`src/rtl/lsu_mem_stage.sv`:
```
// rtl/lsu_mem_stage.sv - MEM-stage load/store unit: dmemory issue, fault checks, extended writeback
// Results stay valid under writeback backpressure by capturing live read data into a hold register.
module lsu_mem_stage #(
  parameter logic [31:0] START_ADDR = 32'h0100_0000,
  parameter int unsigned MEM_DEPTH  = 1048576
) (
  input  logic        clock,
  input  logic        reset,
  input  logic        in_valid,
  output logic        in_ready,
  input  logic        in_is_load,
  input  logic        in_is_store,
  input  logic [2:0]  in_funct3,
  input  logic [31:0] in_addr,
  input  logic [31:0] in_store_data,
  input  logic [4:0]  in_rd,
  input  logic [31:0] in_alu_result,
  output logic        dmem_read_write,
  output logic [31:0] dmem_address,
  output logic [1:0]  dmem_access_size,
  output logic [31:0] dmem_data_in,
  input  logic [31:0] dmem_data_out,
  output logic        wb_valid,
  input  logic        wb_ready,
  output logic [4:0]  wb_rd,
  output logic        wb_we,
  output logic [31:0] wb_data,
  output logic        wb_fault,
  output logic [1:0]  wb_fault_cause
);
  localparam logic [32:0] END_ADDR = {1'b0, START_ADDR} + 33'(MEM_DEPTH);
  localparam logic [1:0] CAUSE_MISALIGNED = 2'd0;
  localparam logic [1:0] CAUSE_RANGE      = 2'd1;
  localparam logic [1:0] CAUSE_ILLEGAL    = 2'd2;

  typedef enum logic [1:0] {EMPTY, FRESH, HELD} state_t;

  state_t      state;
  logic        ld_live;
  logic [2:0]  ld_funct3;
  logic [31:0] data_r;

  logic        is_mem, illegal, misaligned, out_of_range, fault, accept;
  logic [1:0]  cause;
  logic [1:0]  size_m1;
  logic [32:0] last_byte;
  logic [31:0] load_ext;

  always_comb begin
    is_mem = in_is_load || in_is_store;
    case (in_funct3[1:0])
      2'b00:   size_m1 = 2'd0;
      2'b01:   size_m1 = 2'd1;
      default: size_m1 = 2'd3;
    endcase
    illegal = is_mem && ((in_funct3[1:0] == 2'b11) || (in_funct3[2] && in_funct3[1]) ||
                         (in_is_store && in_funct3[2]));
    misaligned = is_mem && (((in_funct3[1:0] == 2'b01) && in_addr[0]) ||
                            ((in_funct3[1:0] == 2'b10) && (in_addr[1:0] != 2'b00)));
    // 33-bit sum so an access straddling 2^32 cannot wrap back into range
    last_byte    = {1'b0, in_addr} + {31'b0, size_m1};
    out_of_range = is_mem && ((in_addr < START_ADDR) || (last_byte >= END_ADDR));
    fault        = illegal || misaligned || out_of_range;
    if (illegal)           cause = CAUSE_ILLEGAL;
    else if (misaligned)   cause = CAUSE_MISALIGNED;
    else if (out_of_range) cause = CAUSE_RANGE;
    else                   cause = 2'd0;
  end

  assign in_ready         = (state == EMPTY) || wb_ready;
  assign accept           = in_valid && in_ready;
  assign dmem_address     = in_addr;
  assign dmem_access_size = in_funct3[1:0];
  assign dmem_data_in     = in_store_data;
  assign dmem_read_write  = accept && in_is_store && !fault && !reset;

  always_comb begin
    case (ld_funct3)
      3'b000:  load_ext = {{24{dmem_data_out[7]}}, dmem_data_out[7:0]};
      3'b001:  load_ext = {{16{dmem_data_out[15]}}, dmem_data_out[15:0]};
      3'b100:  load_ext = {24'd0, dmem_data_out[7:0]};
      3'b101:  load_ext = {16'd0, dmem_data_out[15:0]};
      default: load_ext = dmem_data_out;
    endcase
  end

  // dmemory only returns this load's data in the cycle right after issue
  assign wb_data = ((state == FRESH) && ld_live) ? load_ext : data_r;

  always_ff @(posedge clock or posedge reset) begin
    if (reset) begin
      state          <= EMPTY;
      wb_valid       <= 1'b0;
      wb_rd          <= 5'd0;
      wb_we          <= 1'b0;
      wb_fault       <= 1'b0;
      wb_fault_cause <= 2'd0;
      ld_live        <= 1'b0;
      ld_funct3      <= 3'd0;
      data_r         <= 32'd0;
    end else if (accept) begin
      state          <= FRESH;
      wb_valid       <= 1'b1;
      wb_rd          <= in_rd;
      wb_we          <= (in_is_load || !is_mem) && (in_rd != 5'd0) && !fault;
      wb_fault       <= fault;
      wb_fault_cause <= cause;
      ld_live        <= in_is_load && !fault;
      ld_funct3      <= in_funct3;
      data_r         <= is_mem ? 32'd0 : in_alu_result;
    end else if ((state != EMPTY) && wb_ready) begin
      state          <= EMPTY;
      wb_valid       <= 1'b0;
      wb_rd          <= 5'd0;
      wb_we          <= 1'b0;
      wb_fault       <= 1'b0;
      wb_fault_cause <= 2'd0;
      ld_live        <= 1'b0;
      data_r         <= 32'd0;
    end else if (state == FRESH) begin
      state   <= HELD;
      ld_live <= 1'b0;
      if (ld_live) data_r <= load_ext;
    end
  end
endmodule

```
`config.mk`:
```
export PLATFORM = asap7
export DESIGN_NAME = lsu_mem_stage
export DESIGN_NICKNAME = d
export VERILOG_FILES = /design/src/rtl/lsu_mem_stage.sv
export SDC_FILE = /design/constraint.sdc
export NUM_CORES = 1
export LEC_CHECK = 0
export BUFFER_PORTS_ARGS = -buffer_cell BUFx2_ASAP7_75t_R
export CAP_MARGIN = 30
export CORE_UTILIZATION = 40
export CORNER = BC
export DETAILED_ROUTE_END_ITERATION = 16
export GPL_TIMING_DRIVEN = 0
export PLACE_DENSITY = 0.77
export RECOVER_POWER = 50
export SLEW_MARGIN = 5
export SYNTH_ARGS = -nofsm -noshare
export SYNTH_HDL_FRONTEND = slang
export SYNTH_SLANG_ARGS = --single-unit
```
`constraint.sdc`:
```
# times in ps, capacitances in fF
create_clock -name clock -period 185 [get_ports clock]
set_input_delay 18.5 -clock clock [delete_from_list [all_inputs] [get_ports clock]]
set_output_delay 18.5 -clock clock [all_outputs]
set_load 2 [all_outputs]
```
`asap7_excerpts/config.mk`:
```
# Some lines of asap7/config.mk
# A value set with ?= is a default, which the design's own settings replace.
export DONT_USE_CELLS          = *x1p*_ASAP7* *xp*_ASAP7*
export DONT_USE_CELLS          += SDF* ICG*
export PLACE_DENSITY ?= 0.60
export MIN_ROUTING_LAYER       ?= M2
export MIN_CLK_ROUTING_LAYER   ?= M4
export MAX_ROUTING_LAYER       ?= M7
```
`asap7_excerpts/tech.lef`:
```
# Some lines of asap7/lef/asap7_tech_1x_201209.lef
LAYER M2
  TYPE ROUTING ;
  DIRECTION HORIZONTAL ;
  WIDTH 0.018 ;
  PITCH 0.045 0.036 ;
END M2
LAYER M3
  TYPE ROUTING ;
  DIRECTION VERTICAL ;
  PITCH 0.036 ;
  WIDTH 0.018 ;
END M3
LAYER M4
  TYPE ROUTING ;
  DIRECTION HORIZONTAL ;
  PITCH 0.048 ;
  WIDTH 0.024 ;
END M4
LAYER M5
  TYPE ROUTING ;
  DIRECTION VERTICAL ;
  PITCH 0.048 ;
  WIDTH 0.024 ;
END M5
LAYER M6
  TYPE ROUTING ;
  DIRECTION HORIZONTAL ;
  PITCH 0.064 ;
  WIDTH 0.032 ;
END M6
LAYER M7
  TYPE ROUTING ;
  DIRECTION VERTICAL ;
  PITCH 0.064 ;
  WIDTH 0.032 ;
  TYPE ROUTING ;
  DIRECTION VERTICAL ;
END M7
# Some lines of asap7/lef/asap7sc7p5t_28_R_1x_220121a.lef
SITE asap7sc7p5t
  CLASS CORE ;
  SIZE 0.054 BY 0.270 ;
END asap7sc7p5t
```
`asap7_excerpts/setRC.tcl`:
```
# Some lines of asap7/setRC.tcl
# Resistance in kohm and capacitance in fF, per um of wire. Final timing uses extracted values instead.
set_layer_rc -layer M2 -resistance 4.62311E-02 -capacitance 1.84542E-01
set_layer_rc -layer M3 -resistance 3.63251E-02 -capacitance 1.53955E-01
set_layer_rc -layer M4 -resistance 2.03083E-02 -capacitance 1.89434E-01
set_layer_rc -layer M5 -resistance 1.93005E-02 -capacitance 1.71593E-01
set_layer_rc -layer M6 -resistance 1.18619E-02 -capacitance 1.76146E-01
set_layer_rc -layer M7 -resistance 1.25311E-02 -capacitance 1.47030E-01
set_wire_rc -signal -resistance 3.23151E-02 -capacitance 1.73323E-01
set_wire_rc -clock -resistance 5.13971E-02 -capacitance 1.44549E-01
```
`asap7_excerpts/cells.lib`:
```
/* An excerpt, not the whole library; the values are those that the flow read. It holds, for a
   selection of cell families, the type with the most total area after synthesis of the first run.
   Some cells of the worst setup path after layout of the first run are included. Delay tables are
   given for some arcs of that path, cut to the rows and columns near its slews and loads. Where
   several tables fit an arc's edges, the slowest sets its delay; tables that set no delay on this
   path are left out. Units and nominal conditions, the same in each file, are given once.
   Everything else is left out. */
/* asap7/lib/NLDM/asap7sc7p5t_AO_RVT_FF_nldm_211120.lib.gz */
library (asap7sc7p5t_AO_RVT_FF_nldm_211120) {
  delay_model : table_lookup;
  capacitive_load_unit (1,ff);
  leakage_power_unit : "1pW";
  time_unit : "1ps";
  voltage_unit : "1V";
  input_threshold_pct_fall : 50;
  input_threshold_pct_rise : 50;
  nom_temperature : 0;
  nom_voltage : 0.77;
  output_threshold_pct_fall : 50;
  output_threshold_pct_rise : 50;
  slew_lower_threshold_pct_fall : 10;
  slew_lower_threshold_pct_rise : 10;
  slew_upper_threshold_pct_fall : 90;
  slew_upper_threshold_pct_rise : 90;
  operating_conditions (PVT_0P77V_0C) {
    process : 1;
    temperature : 0;
    voltage : 0.77;
  }
  lu_table_template (delay_template_7x7_x1) {
    variable_1 : input_net_transition;
    variable_2 : total_output_net_capacitance;
  }
  cell (AO22x1_ASAP7_75t_R) {
    area : 0.13122;
    leakage_power () {
      value : 71.8776;
    }
    pin (Y) {
      direction : output;
      function : "(A1 * A2) + (B1 * B2)";
      max_capacitance : 46.08;
    }
    pin (A1) {
      direction : input;
      capacitance : 0.415121;
    }
    pin (A2) {
      direction : input;
      capacitance : 0.451093;
    }
    pin (B1) {
      direction : input;
      capacitance : 0.439486;
    }
    pin (B2) {
      direction : input;
      capacitance : 0.466129;
    }
  }
  cell (AOI21x1_ASAP7_75t_R) {
    area : 0.11664;
    pin (Y) {
      direction : output;
      function : "(!A1 * !B) + (!A2 * !B)";
      max_capacitance : 23.04;
      timing () {
        related_pin : "B";
        timing_sense : negative_unate;
        timing_type : combinational;
        when : "(A1 * !A2)";
        cell_fall (delay_template_7x7_x1) {
          index_1 ("5, 10");
          index_2 ("0.72, 1.44, 2.88");
          values ( \
            "5.20291, 6.55455, 9.24786", \
            "6.48864, 8.12205, 10.7903" \
          );
        }
      }
    }
    pin (A1) {
      direction : input;
      capacitance : 1.23979;
    }
    pin (A2) {
      direction : input;
      capacitance : 1.08977;
    }
    pin (B) {
      direction : input;
      capacitance : 1.24162;
    }
  }
}
/* asap7/lib/NLDM/asap7sc7p5t_INVBUF_RVT_FF_nldm_220122.lib.gz */
library (asap7sc7p5t_INVBUF_RVT_FF_nldm_211120) {
  lu_table_template (delay_template_7x7_x1) {
    variable_1 : input_net_transition;
    variable_2 : total_output_net_capacitance;
  }
  cell (BUFx2_ASAP7_75t_R) {
    area : 0.0729;
    leakage_power () {
      value : 86.9786;
    }
    pin (Y) {
      direction : output;
      function : "A";
      max_capacitance : 92.16;
    }
    pin (A) {
      direction : input;
      capacitance : 0.577042;
    }
  }
  cell (INVx1_ASAP7_75t_R) {
    area : 0.04374;
    leakage_power () {
      value : 32.6162;
    }
    pin (Y) {
      direction : output;
      function : "!A";
      max_capacitance : 46.08;
    }
    pin (A) {
      direction : input;
      capacitance : 0.683716;
    }
  }
  cell (INVx2_ASAP7_75t_R) {
    area : 0.05832;
    pin (Y) {
      direction : output;
      function : "!A";
      max_capacitance : 92.16;
      timing () {
        related_pin : "A";
        timing_sense : negative_unate;
        timing_type : combinational;
        cell_fall (delay_template_7x7_x1) {
          index_1 ("20, 40");
          index_2 ("1.44, 2.88");
          values ( \
            "7.02784, 9.84565", \
            "8.81972, 12.6278" \
          );
        }
      }
    }
    pin (A) {
      direction : input;
      capacitance : 1.32045;
    }
  }
}
/* asap7/lib/NLDM/asap7sc7p5t_OA_RVT_FF_nldm_211120.lib.gz */
library (asap7sc7p5t_OA_RVT_FF_nldm_211120) {
  lu_table_template (delay_template_7x7_x1) {
    variable_1 : input_net_transition;
    variable_2 : total_output_net_capacitance;
  }
  cell (OA21x2_ASAP7_75t_R) {
    area : 0.10206;
    leakage_power () {
      value : 118.393;
    }
    pin (Y) {
      direction : output;
      function : "(A1 * B) + (A2 * B)";
      max_capacitance : 92.16;
      timing () {
        related_pin : "B";
        timing_sense : positive_unate;
        timing_type : combinational;
        when : "(A1 * !A2)";
        cell_rise (delay_template_7x7_x1) {
          index_1 ("5, 10");
          index_2 ("1.44, 2.88");
          values ( \
            "16.2206, 18.7715", \
            "17.1387, 19.688" \
          );
        }
      }
    }
    pin (A1) {
      direction : input;
      capacitance : 0.618357;
    }
    pin (A2) {
      direction : input;
      capacitance : 0.64849;
    }
    pin (B) {
      direction : input;
      capacitance : 0.636321;
    }
  }
}
/* asap7/lib/NLDM/asap7sc7p5t_SEQ_RVT_FF_nldm_220123.lib */
library (asap7sc7p5t_SEQ_RVT_FF_nldm_220123) {
  lu_table_template (delay_template_7x7) {
    variable_1 : input_net_transition;
    variable_2 : total_output_net_capacitance;
  }
  cell (DFFASRHQNx1_ASAP7_75t_R) {
    area : 0.37908;
    leakage_power () {
      value : 190.671;
    }
    pin (QN) {
      direction : output;
      function : "IQN";
      max_capacitance : 46.08;
      timing () {
        related_pin : "CLK";
        timing_sense : non_unate;
        timing_type : rising_edge;
        cell_rise (delay_template_7x7) {
          index_1 ("10, 20");
          index_2 ("1.44, 2.88");
          values ( \
            "42.001, 47.8334", \
            "44.7092, 50.5411" \
          );
        }
      }
    }
    pin (CLK) {
      direction : input;
      capacitance : 0.503152;
    }
    pin (D) {
      direction : input;
      capacitance : 0.623429;
    }
    pin (RESETN) {
      direction : input;
      capacitance : 0.802909;
    }
    pin (SETN) {
      direction : input;
      capacitance : 1.16446;
    }
    ff (IQN,IQNN) {
      clear : "!SETN";
      clocked_on : "CLK";
      next_state : "!D";
      preset : "!RESETN";
    }
  }
}
```
* Use of the excerpt's cells after synthesis of the first run
** Instances and area
- DFFASRHQNx1 :: count 48, area 18.196 um2
- BUFx2 :: count 81, area 5.905 um2
- OA21x2 :: count 29, area 2.960 um2
- AO22x1 :: count 22, area 2.887 um2
- INVx1 :: count 47, area 2.056 um2
- AOI21x1 :: count 17, area 1.983 um2
- INVx2 :: count 1, area 0.058 um2
- types not in the excerpt (29) :: count 106, area 12.043 um2
- total :: count 351, area 46.087 um2

* Slew, load and delay along the final worst setup path of the first run
Extracted parasitics: loads include the wires, and delays are computed at the effective capacitance, not at the whole load.
** Start of the path
- Path type :: register to output
- Clock arrival at the launching flip-flop :: 42.1 ps
** Arc by arc
- DFFASRHQNx1 :: arc CLK to QN, edges rise to rise, wire delay to the input 0.0 ps, slew at the input 17.7 ps, fanout 2, load capacitance 2.38 fF, arc delay 47.8 ps, arrival at the output 89.9 ps
- INVx2 :: arc A to Y, edges rise to fall, wire delay to the input 0.3 ps, slew at the input 24.7 ps, fanout 3, load capacitance 2.13 fF, arc delay 8.9 ps, arrival at the output 99.1 ps
- OR3x2 :: arc A to Y, edges fall to fall, wire delay to the input 0.2 ps, slew at the input 11.1 ps, fanout 3, load capacitance 4.52 fF, arc delay 29.6 ps, arrival at the output 128.9 ps
- NOR2x2 :: arc A to Y, edges fall to rise, wire delay to the input 0.5 ps, slew at the input 19.0 ps, fanout 2, load capacitance 1.96 fF, arc delay 10.2 ps, arrival at the output 139.6 ps
- AND2x4 :: arc B to Y, edges rise to rise, wire delay to the input 0.1 ps, slew at the input 11.6 ps, fanout 5, load capacitance 6.76 fF, arc delay 18.8 ps, arrival at the output 158.5 ps
- BUFx6f :: arc A to Y, edges rise to rise, wire delay to the input 0.9 ps, slew at the input 14.8 ps, fanout 5, load capacitance 4.26 fF, arc delay 14.6 ps, arrival at the output 174.0 ps
- OA21x2 :: arc B to Y, edges rise to rise, wire delay to the input 0.7 ps, slew at the input 8.3 ps, fanout 1, load capacitance 1.61 fF, arc delay 17.0 ps, arrival at the output 191.7 ps
- AOI21x1 :: arc B to Y, edges rise to fall, wire delay to the input 0.2 ps, slew at the input 9.7 ps, fanout 2, load capacitance 1.99 fF, arc delay 8.9 ps, arrival at the output 200.9 ps
- BUFx3 :: arc A to Y, edges fall to fall, wire delay to the input 0.4 ps, slew at the input 18.6 ps, fanout 1, load capacitance 2.37 fF, arc delay 17.4 ps, arrival at the output 218.6 ps
** End of the path
- Data arrival time :: 218.9 ps
- Data required time :: 166.5 ps
- Path slack :: -52.4 ps

==> impl_metrics.json, run 1 <==
{
  "grt.overflow.total": 0,
  "ys_seq_elements": 48,
  "critical_path.max_fanout": 5,
  "clock_power_share_pct": 19.7,
  "die_area_um2": 162,
  "rows": 39,
  "max_slew_headroom_pct": 65.4,
  "path_clk_slew_ps": 18,
  "max_freq_ghz": 4.21,
  "num_antenna_cells": 0,
  "placeableCoreArea_um2": 113,
  "syn-mean-instance-area_um2": 0.131,
  "setup.worst_path.class": "reg -> out",
  "width_of_the_chip_um": 12.7,
  "violations": "hold timing, setup timing",
  "m4_usage_pct": 6.01,
  "ir_drop_mv": 7.93,
  "n_fill_cell": 531,
  "synth-adder-area-share_pct": 0,
  "power_density_nw_per_um2": 14300,
  "synth.distinct_cells": 36,
  "critical_path_arrival_ps": 219,
  "synth.top_cells.by_count": "81 x BUFx2_ASAP7_75t_R, 48 x DFFASRHQNx1_ASAP7_75t_R, 47 x INVx1_ASAP7_75t_R",
  "timing_worst_slew_pin_value_ps": 111,
  "yosysWarnings": 1,
  "drt_pre_antenna_iters": 3,
  "outcome": "complete, but fails checks",
  "internal-power_uw": 733,
  "rsz0062_at_grt": "yes",
  "synth_simple_gate_area_share_pct": 10.6,
  "critPathCaptureType": "output pin",
  "power.share.combinational_pct": 48.0,
  "drt.antenna.violating_nets": 0,
  "wirelength_mm": 1.49,
  "p_total_uw": 1120,
  "areaGrowthSynthToFinish_pct": 69.6,
  "dieHeight_um": 12.7,
  "slowest_stage": "DFFASRHQNx1_ASAP7_75t_R",
  "fin_hold_ws_ps": -2.69,
  "avgViaCountPerCell": 6.07,
  "share_of_the_yosys_chip_area_belonging_to_registers_pct": 39.5,
  "synth-compound-area-share_pct": 30.8,
  "p_sw_share_pct": 34.4,
  "clock-sinks": 48,
  "final_critical_path_setup_slack_ps": -52.4,
  "yosys.area.top_type_share_pct": 39.5,
  "netlist_top_cells_area": "DFFASRHQNx1_ASAP7_75t_R 39%, BUFx2_ASAP7_75t_R 13%, OA21x2_ASAP7_75t_R 6.4%, AO22x1_ASAP7_75t_R 6.3%, INVx1_ASAP7_75t_R 4.5%",
  "clock-root-buffer": "BUFx4_ASAP7_75t_R",
  "async_reset_ff_share_pct": 100,
  "final.period_utilization_pct": 128,
  "clk-insertion-delay-late_ps": 43,
  "count_of_buffers_inserted_at_the_top_level_ports": 219,
  "timing.final.hold_violations": 5,
  "drt_iter0_markers": 37,
  "max_capacitance_violation_count": 0,
  "gp_congestion": 0.596,
  "finalClockSkew_ps": 2.93,
  "finalWorstPathRequiredPeriod_ps": 237,
  "m3_resource_use_gr_pct": 21.7,
  "pin_count_of_the_biggest_net_entering_global_routing": 21,
  "grt_pass1_vias": 5013,
  "sw_power_uw": 384,
  "hold_path_class": "in -> async",
  "series_of_cell_instances_along_the_critical_path": "INVx2, OR3x2, NOR2x2, AND2x4, BUFx6f, OA21x2, AOI21x1, BUFx3",
  "global_route.peak_usage_layer": "M3",
  "wire_length_of_the_first_global_routing_pass_mm": 2.34,
  "numnets_final": 869,
  "numCtsBuffers": 5,
  "synthesized_netlist_cell_count": 351,
  "clock_tree.buffer_depth": 2,
  "grt_util_all_layers_pct": 11.0,
  "fin_util_pct": 69.4,
  "setup_viol": 40,
  "critical_path.startpoint_type": "flop",
  "critical_path.top_delay_family": "simple AND/OR/NAND/NOR gates",
  "boundaryPins": 252,
  "vias": 4894,
  "clock_tree_from_tritoncts": "done",
  "detailed_placer_s_ending_hpwl_mm": 1.11,
  "clock_tree.htree_level_count": 2,
  "synth_comb_area_leader": "compound AO/OA/AOI/OAI gates",
  "grt.m2_usage_pct": 21.5,
  "post_route_cells_drive_above_1_share_pct": 66.9,
  "leakagePower_uw": 0.0439,
  "ys_dominant_reg_cell": "DFFASRHQNx1_ASAP7_75t_R",
  "initial_core_util_pct": 40.9,
  "routed_wire_length_per_instance_um": 1.85,
  "cp.required_ps": 167,
  "cp.buffers_inverters": 3,
  "synth_area_um2": 46.1,
  "synth_area_leader_cell": "DFFASRHQNx1_ASAP7_75t_R",
  "timing.final.max_slew_violations": 0,
  "sequential_share_of_power_pct": 32.3,
  "remaining_drc_errors": 0,
  "crit_path_max_cell_delay_ps": 48,
  "most_instantiated_library_cell_after_synthesis": "BUFx2_ASAP7_75t_R",
  "area_share_of_xor_xnor_cells_in_the_synthesized_design_pct": 0.728
}
[flip-flops by register name, indices dropped and copies added (netlist names)]
register        flops
state               2
wb_valid            1
ld_live             1
ld_funct3           3
wb_fault_cause      2
wb_we               1
data_r             32
wb_rd               5
wb_fault            1
[power by group through the flow]
stage	clock, µW	combinational (µW)	sequential (µW)
finish	220	536	361
global route	234	558	363
CTS	226	524	360
detailed placement	0	439	369
global placement	0	432	368
floorplan	0	265	366
[per-layer routing]
metal / up-vias / wire, µm
M6: 0 / 0
M2: 2436 / 461
M3: 475 / 694
M1: 1851 / -
M4: 132 / 224
M5: 0 / 112
M7: - / 0
[path summary, 6_finish.rpt]
kind | from | to | depth (start not counted) | slack [ps]
worst max-delay path | state[1] | wb_data[21] | 8 | -52
worst min-delay path | reset | data_r[22] | 2 | -3
worst max register to register | ld_funct3[1] | data_r[21] | 9 | -11
worst min register to register | wb_fault_cause[0] | wb_fault_cause[0] | 1 | 39
max in group asynchronous | reset | data_r[3] | 3 | 111
min in group clock | in_funct3[2] | ld_funct3[2] | 3 | 1
[layout make-up]
type | count | area [µm²] | area share, %
tie cells | 48 | 2.10 | 2.69
plain buffers | 83 | 6.84 | 8.75
well taps | 78 | 2.27 | 2.91
flip-flops and latches | 48 | 18.2 | 23.3
multi-input cells | 169 | 20.1 | 25.7
clock buffers | 8 | 0.831 | 1.06
inverters | 48 | 2.11 | 2.71
repair buffers | 324 | 25.7 | 32.9
[repair_timing]
item / in CTS / in global routing
setup buffers: 20 / 10
hold buffers: 73 / 0
endpoints found under the setup margin: 64 / 66
gates resized for setup: 86 / 24
pin swaps: 14 / 13
endpoints found under the hold margin: 41 / 0
cloned: 2 / 1
[metrics by stage]
stage	worst slack, ps	setup TNS, ps	area [µm²]	instances
after CTS	-49.5	-1361	77.1	799
after floorplan	-20.5	-371	48.1	398
final	-52.4	-1417	78.1	806
after global placement	-64.9	-1184	66.4	695
after detailed placement	-53.3	-1296	66.8	697
after global routing	-57.3	-1626	78.1	806
[cells in the final DEF, fill, tap and decap left out, types with 8 or more instances in the layout]
cell type and n:
AO21x1_ASAP7_75t_R 14, AO22x1_ASAP7_75t_R 19, AO22x2_ASAP7_75t_R 13, AO32x1_ASAP7_75t_R 8, AOI21x1_ASAP7_75t_R 17, AOI22x1_ASAP7_75t_R 9, BUFx2_ASAP7_75t_R 323, BUFx3_ASAP7_75t_R 63
BUFx6f_ASAP7_75t_R 13, DFFASRHQNx1_ASAP7_75t_R 48, INVx1_ASAP7_75t_R 47, NAND2x2_ASAP7_75t_R 9, OA21x2_ASAP7_75t_R 29, TIEHIx1_ASAP7_75t_R 48
[cell families after synthesis]
family,after synthesis
buffers and inverters,133
other,1
XOR/XNOR,2
AO/OA/AOI/OAI,120
flip-flops,48
AND/OR/NAND/NOR,47
[worst reg2reg max path, delay by kind of cell (launching register included)]
kind	cells	stage delay (ps)
flip-flops	1	41
AND/OR/NAND/NOR	3	55
buffers and inverters	3	47
AO/OA/AOI/OAI	3	41
(Power assumes the default switching activity.)
==> inputs of run 2 (changes only) <==
--- a/config.mk
+++ b/config.mk
@@ -13,7 +13,8 @@
 export GPL_TIMING_DRIVEN = 0
 export PLACE_DENSITY = 0.77
 export RECOVER_POWER = 50
-export SLEW_MARGIN = 5
+export REMOVE_ABC_BUFFERS = 1
+export SLEW_MARGIN = 10
 export SYNTH_ARGS = -nofsm -noshare
 export SYNTH_HDL_FRONTEND = slang
 export SYNTH_SLANG_ARGS = --single-unit
==> run 2 against run 1 <==
  * The run ends with setup timing unresolved
  * Fmax down 2.3%
  * Count of clock-buffer cells in the layout did not move
  * Final cell count down 12%
  * Sequential share of layout area increased by 2.3 points
  * Largest cell class unchanged
  * Flip-flop and latch count unchanged
  * Clock skew about the same
  * Non-clock buffer count down 100
  * Die area stayed put
  * Critical path depth is the same
  * Power rose by 1.4%
==> impl_metrics.json, run 2 (synthesized netlist as in run 1, its figures left out) <==
{
  "outcome": "complete, but fails checks",
  "violations": "setup timing",
  "final.period_utilization_pct": 131,
  "p_total_uw": 1130,
  "wirelength_mm": 1.56,
  "clk-insertion-delay-late_ps": 44,
  "grt.overflow.total": 0,
  "wire_length_of_the_first_global_routing_pass_mm": 2.33,
  "max_slew_headroom_pct": 80.5,
  "critical_path.max_fanout": 8,
  "fin_util_pct": 63.3,
  "leakagePower_uw": 0.0401,
  "vias": 4721,
  "clock-sinks": 48,
  "power_density_nw_per_um2": 15900,
  "routed_wire_length_per_instance_um": 2.20,
  "drt_iter0_markers": 77,
  "numnets_final": 774,
  "rsz0062_at_grt": "yes",
  "count_of_buffers_inserted_at_the_top_level_ports": 187,
  "ir_drop_mv": 7.40,
  "boundaryPins": 252,
  "commonest_non_fill_non_tap_cells_in_the_layout": "236 x BUFx2_ASAP7_75t_R, 50 x BUFx3_ASAP7_75t_R, 48 x DFFASRHQNx1_ASAP7_75t_R, 48 x TIEHIx1_ASAP7_75t_R, 47 x INVx1_ASAP7_75t_R",
  "dieHeight_um": 12.7,
  "rr_endpoint": "data_r[23]",
  "areaGrowthSynthToFinish_pct": 54.5,
  "max_capacitance_violation_count": 0,
  "final_critical_path_setup_slack_ps": -58.1,
  "setup.worst_path.class": "reg -> out",
  "grt_pass1_vias": 4580,
  "cp.required_ps": 167,
  "pre_cts_ws_ps": -93.5,
  "reg2reg_from": "state[1]",
  "timing.hold.worst_endpoint": "ld_funct3[2]",
  "clock_tree.buffer_depth": 2,
  "clock-root-buffer": "BUFx4_ASAP7_75t_R",
  "die_area_um2": 162,
  "initial_core_util_pct": 40.9,
  "layout_commonest_cell": "BUFx2_ASAP7_75t_R",
  "critPathCaptureType": "output pin",
  "stdcell_count": 711,
  "width_of_the_chip_um": 12.7,
  "worstRegToRegCells": 9,
  "post_route_cells_drive_above_1_share_pct": 60.5,
  "timing.final.max_slew_violations": 0,
  "placeableCoreArea_um2": 113,
  "timing_worst_slew_pin_value_ps": 62.4,
  "hold_path_class": "in -> reg",
  "drt.antenna.violating_nets": 0,
  "numCtsBuffers": 5,
  "grt_util_all_layers_pct": 11.2,
  "timing.final.hold_violations": 0,
  "worst_hold_path.num_cells": 3,
  "clock_tree.htree_level_count": 2,
  "reg2reg_slack_ps": -14,
  "pin_count_of_the_biggest_net_entering_global_routing": 19,
  "finalClockSkew_ps": 2.95,
  "holdCritStartpoint": "in_funct3[2]",
  "critical_path.startpoint_type": "flop",
  "path_clk_slew_ps": 21,
  "largest_register_ff_count": 32,
  "placed_cells_incl_taps": 583,
  "remaining_drc_errors": 0,
  "rows": 39,
  "clock_tree_from_tritoncts": "done",
  "setup_viol": 53,
  "finalWorstPathRequiredPeriod_ps": 243,
  "drt_pre_antenna_iters": 5,
  "largestRegisters": "data_r x32, wb_rd x5, ld_funct3 x3",
  "largest-register": "data_r",
  "max_freq_ghz": 4.11,
  "critical_path_arrival_ps": 225,
  "detailed_placer_s_ending_hpwl_mm": 1.05,
  "avgViaCountPerCell": 6.64,
  "gp_congestion": 0.662,
  "num_antenna_cells": 0
}
-- run 2: final cells by class --
| type | instances | area (µm²) |
|---|---|---|
| clock buffer | 8 | 1.15 |
| fill | 572 | 41.4 |
| inverter | 48 | 2.11 |
| multi-input combinational | 174 | 20.3 |
| sequential | 48 | 18.2 |
| tap | 78 | 2.27 |
| tie | 48 | 2.10 |
| timing repair buffer | 307 | 25.1 |
-- run 2: how the worst max path moves through the flow --
stage / start / to / slack [ps]
2_1_floorplan: state[1] / data_r[16] / -163
3_3_place_gp: state[1] / wb_data[23] / -206
3_5_place_dp: state[1] / wb_data[16] / -93
4_1_cts: state[1] / wb_data[26] / -58
5_1_grt: state[1] / wb_data[16] / -65
6_report: state[1] / wb_data[16] / -58
-- run 2: report_power, final --
part / total, µW / switching (µW) / internal, µW / leakage, µW
sequential: 360 / 24.6 / 335 / 0.00516
clock: 288 / 126 / 162 / 0.000989
combinational: 485 / 227 / 257 / 0.0339
-- run 2: what timing repair did --
item	in CTS	in global routing
resized for setup	54	14
pin swaps	17	10
hold buffers	75	1
gates cloned	8	0
hold endpoints to repair	54	1
setup buffers	26	12
setup endpoints to repair	69	58
-- run 2: routing by layer --
layer	vias to the layer above	wire [µm]	global-route usage, %
M4	124	221	6.03
M6	10	31	2.30
M7	-	1	0
M5	42	100	3.73
M2	2468	526	23.1
M3	411	680	21.1
M1	1666	-	-
-- run 2: worst max-delay path, stage by stage (launching register included) --
cell,delay (ps)
DFFASRHQNx1_ASAP7_75t_R,47
INVx2_ASAP7_75t_R,7
OR3x4_ASAP7_75t_R,34
BUFx16f_ASAP7_75t_R,17
NOR2x2_ASAP7_75t_R,10
AND2x4_ASAP7_75t_R,19
OA21x2_ASAP7_75t_R,18
AOI21x1_ASAP7_75t_R,8
BUFx3_ASAP7_75t_R,16
-- run 2: metrics by stage --
| stage | cell area [µm²] | hold slack, ps | setup TNS (ps) |
|---|---|---|---|
| floorplan | 41.8 | 19.6 | -7967 |
| CTS | 70.0 | 0.220 | -1740 |
| global placement | 57.7 | 33.8 | -11153 |
| global route | 71.2 | 0.459 | -2164 |
| detailed placement | 58.8 | 34.0 | -4648 |
| finish | 71.2 | 0.853 | -1847 |
==> inputs of run 3 (changes only) <==
--- a/config.mk
+++ b/config.mk
@@ -11,6 +11,7 @@
 export CORNER = BC
 export DETAILED_ROUTE_END_ITERATION = 16
 export GPL_TIMING_DRIVEN = 0
+export MAX_ROUTING_LAYER = M5
 export PLACE_DENSITY = 0.77
 export RECOVER_POWER = 50
 export REMOVE_ABC_BUFFERS = 1
==> run 3 against run 2 <==
  * The flow still finishes with violations (setup timing)
  * Non-clock buffer count unchanged
  * Via count decreased by 1.7%
  * Clock power about the same
==> impl_metrics.json, run 3 (synthesized netlist as in run 1, its figures left out) <==
{
  "outcome": "complete, but fails checks",
  "violations": "setup timing",
  "layout_commonest_cell": "BUFx2_ASAP7_75t_R",
  "timing.hold.worst_endpoint": "ld_funct3[2]",
  "grt_pass1_vias": 4635,
  "drt.antenna.violating_nets": 0,
  "path_clk_slew_ps": 21,
  "max_freq_ghz": 4.11,
  "setup.worst_path.class": "reg -> out",
  "series_of_cell_instances_along_the_critical_path": "INVx2, OR3x4, BUFx16f, NOR2x2, AND2x4, OA21x2, AOI21x1, BUFx3",
  "clk-insertion-delay-late_ps": 44,
  "rows": 39,
  "gp_congestion": 0.749,
  "design_area_um2": 71.3,
  "critical_path_arrival_ps": 225,
  "reg2reg_from": "state[1]",
  "fin_tns_setup_ps": -1846,
  "count_of_buffers_inserted_at_the_top_level_ports": 187,
  "post_route_cells_drive_above_1_share_pct": 60.5,
  "dieHeight_um": 12.7,
  "slowest_stage": "DFFASRHQNx1_ASAP7_75t_R",
  "cp.buffers_inverters": 3,
  "drt_iter0_markers": 94,
  "clock_tree.buffer_depth": 2,
  "m3RoutedLength_um": 684,
  "numnets_final": 774,
  "final_critical_path_setup_slack_ps": -58.3,
  "routed_wire_length_per_instance_um": 2.19,
  "multi_input_combinational_cell_area_um2": 20.3,
  "worstRegToRegCells": 9,
  "timing_worst_slew_pin_value_ps": 62.7,
  "cp.required_ps": 167,
  "n_fill_cell": 574,
  "m4WireLength_um": 225,
  "dpl_cell_area_um2": 58.8,
  "fin_util_pct": 63.3,
  "leakagePower_uw": 0.0401,
  "largest_register_ff_count": 32,
  "detailed_placer_s_ending_hpwl_mm": 1.05,
  "max_capacitance_violation_count": 0,
  "sequential_cell_area_um2": 18.2,
  "setup_viol": 53,
  "holdCritStartpoint": "in_funct3[2]",
  "placed_cells_incl_taps": 583,
  "remaining_drc_errors": 0,
  "areaGrowthSynthToFinish_pct": 54.7,
  "critical_path.max_fanout": 8,
  "max_slew_headroom_pct": 80.4,
  "placeableCoreArea_um2": 113,
  "power_density_nw_per_um2": 15900,
  "worst_hold_path.num_cells": 3,
  "numCtsBuffers": 5,
  "initial_core_util_pct": 40.9,
  "grt.overflow.total": 0,
  "timing.final.max_slew_violations": 0,
  "num_antenna_cells": 0,
  "drt_pre_antenna_iters": 4,
  "critPathCaptureType": "output pin",
  "route.layer.m2.wl_um": 549,
  "largestRegisters": "data_r x32, wb_rd x5, ld_funct3 x3",
  "rsz0062_at_grt": "yes",
  "finalWorstPathRequiredPeriod_ps": 243,
  "clock_tree_from_tritoncts": "done",
  "grt_util_all_layers_pct": 14.6,
  "avgViaCountPerCell": 6.53,
  "critical_path.startpoint_type": "flop",
  "pin_count_of_the_biggest_net_entering_global_routing": 19,
  "commonest_non_fill_non_tap_cells_in_the_layout": "236 x BUFx2_ASAP7_75t_R, 49 x BUFx3_ASAP7_75t_R, 48 x DFFASRHQNx1_ASAP7_75t_R, 48 x TIEHIx1_ASAP7_75t_R, 47 x INVx1_ASAP7_75t_R",
  "largest-register": "data_r",
  "clock_tree.htree_level_count": 2,
  "boundaryPins": 252,
  "hold_path_class": "in -> reg",
  "rr_endpoint": "data_r[23]",
  "width_of_the_chip_um": 12.7,
  "reg2reg_slack_ps": -14,
  "wirelength_mm": 1.56,
  "wire_length_of_the_first_global_routing_pass_mm": 2.32,
  "clock-root-buffer": "BUFx4_ASAP7_75t_R",
  "stdcell_count": 711,
  "timing.final.hold_violations": 0,
  "crit_path_max_cell_delay_ps": 47,
  "finalClockSkew_ps": 2.94,
  "vias": 4643,
  "clock-sinks": 48,
  "critical_path.top_delay_family": "simple AND/OR/NAND/NOR gates",
  "final.period_utilization_pct": 132,
  "die_area_um2": 162,
  "ir_drop_mv": 7.41
}
-- run 3: final cells by class --
type                            count  area share (%)
Timing Repair Buffer              307            35.3
Inverter                           48            2.97
Clock buffer                        8            1.62
Sequential cell                    48            25.5
Tap cell                           78            3.19
Multi-Input combinational cell    174            28.5
Tie cell                           48            2.95
-- run 3: how the worst max path moves through the flow --
stage                        start           to  slack (ps)  cells past startpoint
after floorplan           state[1]   data_r[16]        -163                      7
after global placement    state[1]  wb_data[23]        -207                      7
after detailed placement  state[1]  wb_data[16]         -94                      8
after CTS                 state[1]  wb_data[26]         -58                      8
after global routing      state[1]  wb_data[16]         -65                      8
final                     state[1]  wb_data[16]         -58                      8
-- run 3: repair_timing --
item / CTS / global route
resized for setup: 54 / 14
setup buffers: 26 / 12
cloned: 8 / 0
endpoints found under the setup margin: 69 / 58
endpoints found under the hold margin: 54 / 1
hold buffers: 75 / 1
pin swaps: 17 / 10
-- run 3: routing by layer --
metal / track usage (%) / vias up / share of wire [%]
M5: 3.73 / 0 / 6.1
M7: - / - / 0
M2: 24.5 / 2412 / 35
M6: - / 0 / 0
M3: 21.2 / 420 / 44
M4: 6.05 / 145 / 14
M1: - / 1666 / -
-- run 3: through the flow --
step	total power (µW)	hold slack, ps	worst slack (ps)
final	1130	0.893	-58.3
after global routing	1170	0.459	-64.8
after CTS	1120	0.202	-58.2
after detailed placement	749	34.0	-93.6
after global placement	736	33.8	-207
after floorplan	573	19.6	-163
-- run 3: worst register-to-register path, delay by kind of cell, from the launching register on --
family                 cells  stage delay, ps
and+or+nand+nor            3              65
DFF                        1              47
AOI/OAI and AO/OA          3              45
buffers and inverters      3              40
-- run 3: where the power goes --
part	switching, µW	internal, µW	leakage, µW
clock network	126	162	0.000989
logic	227	259	0.0340
registers	24.7	335	0.00516
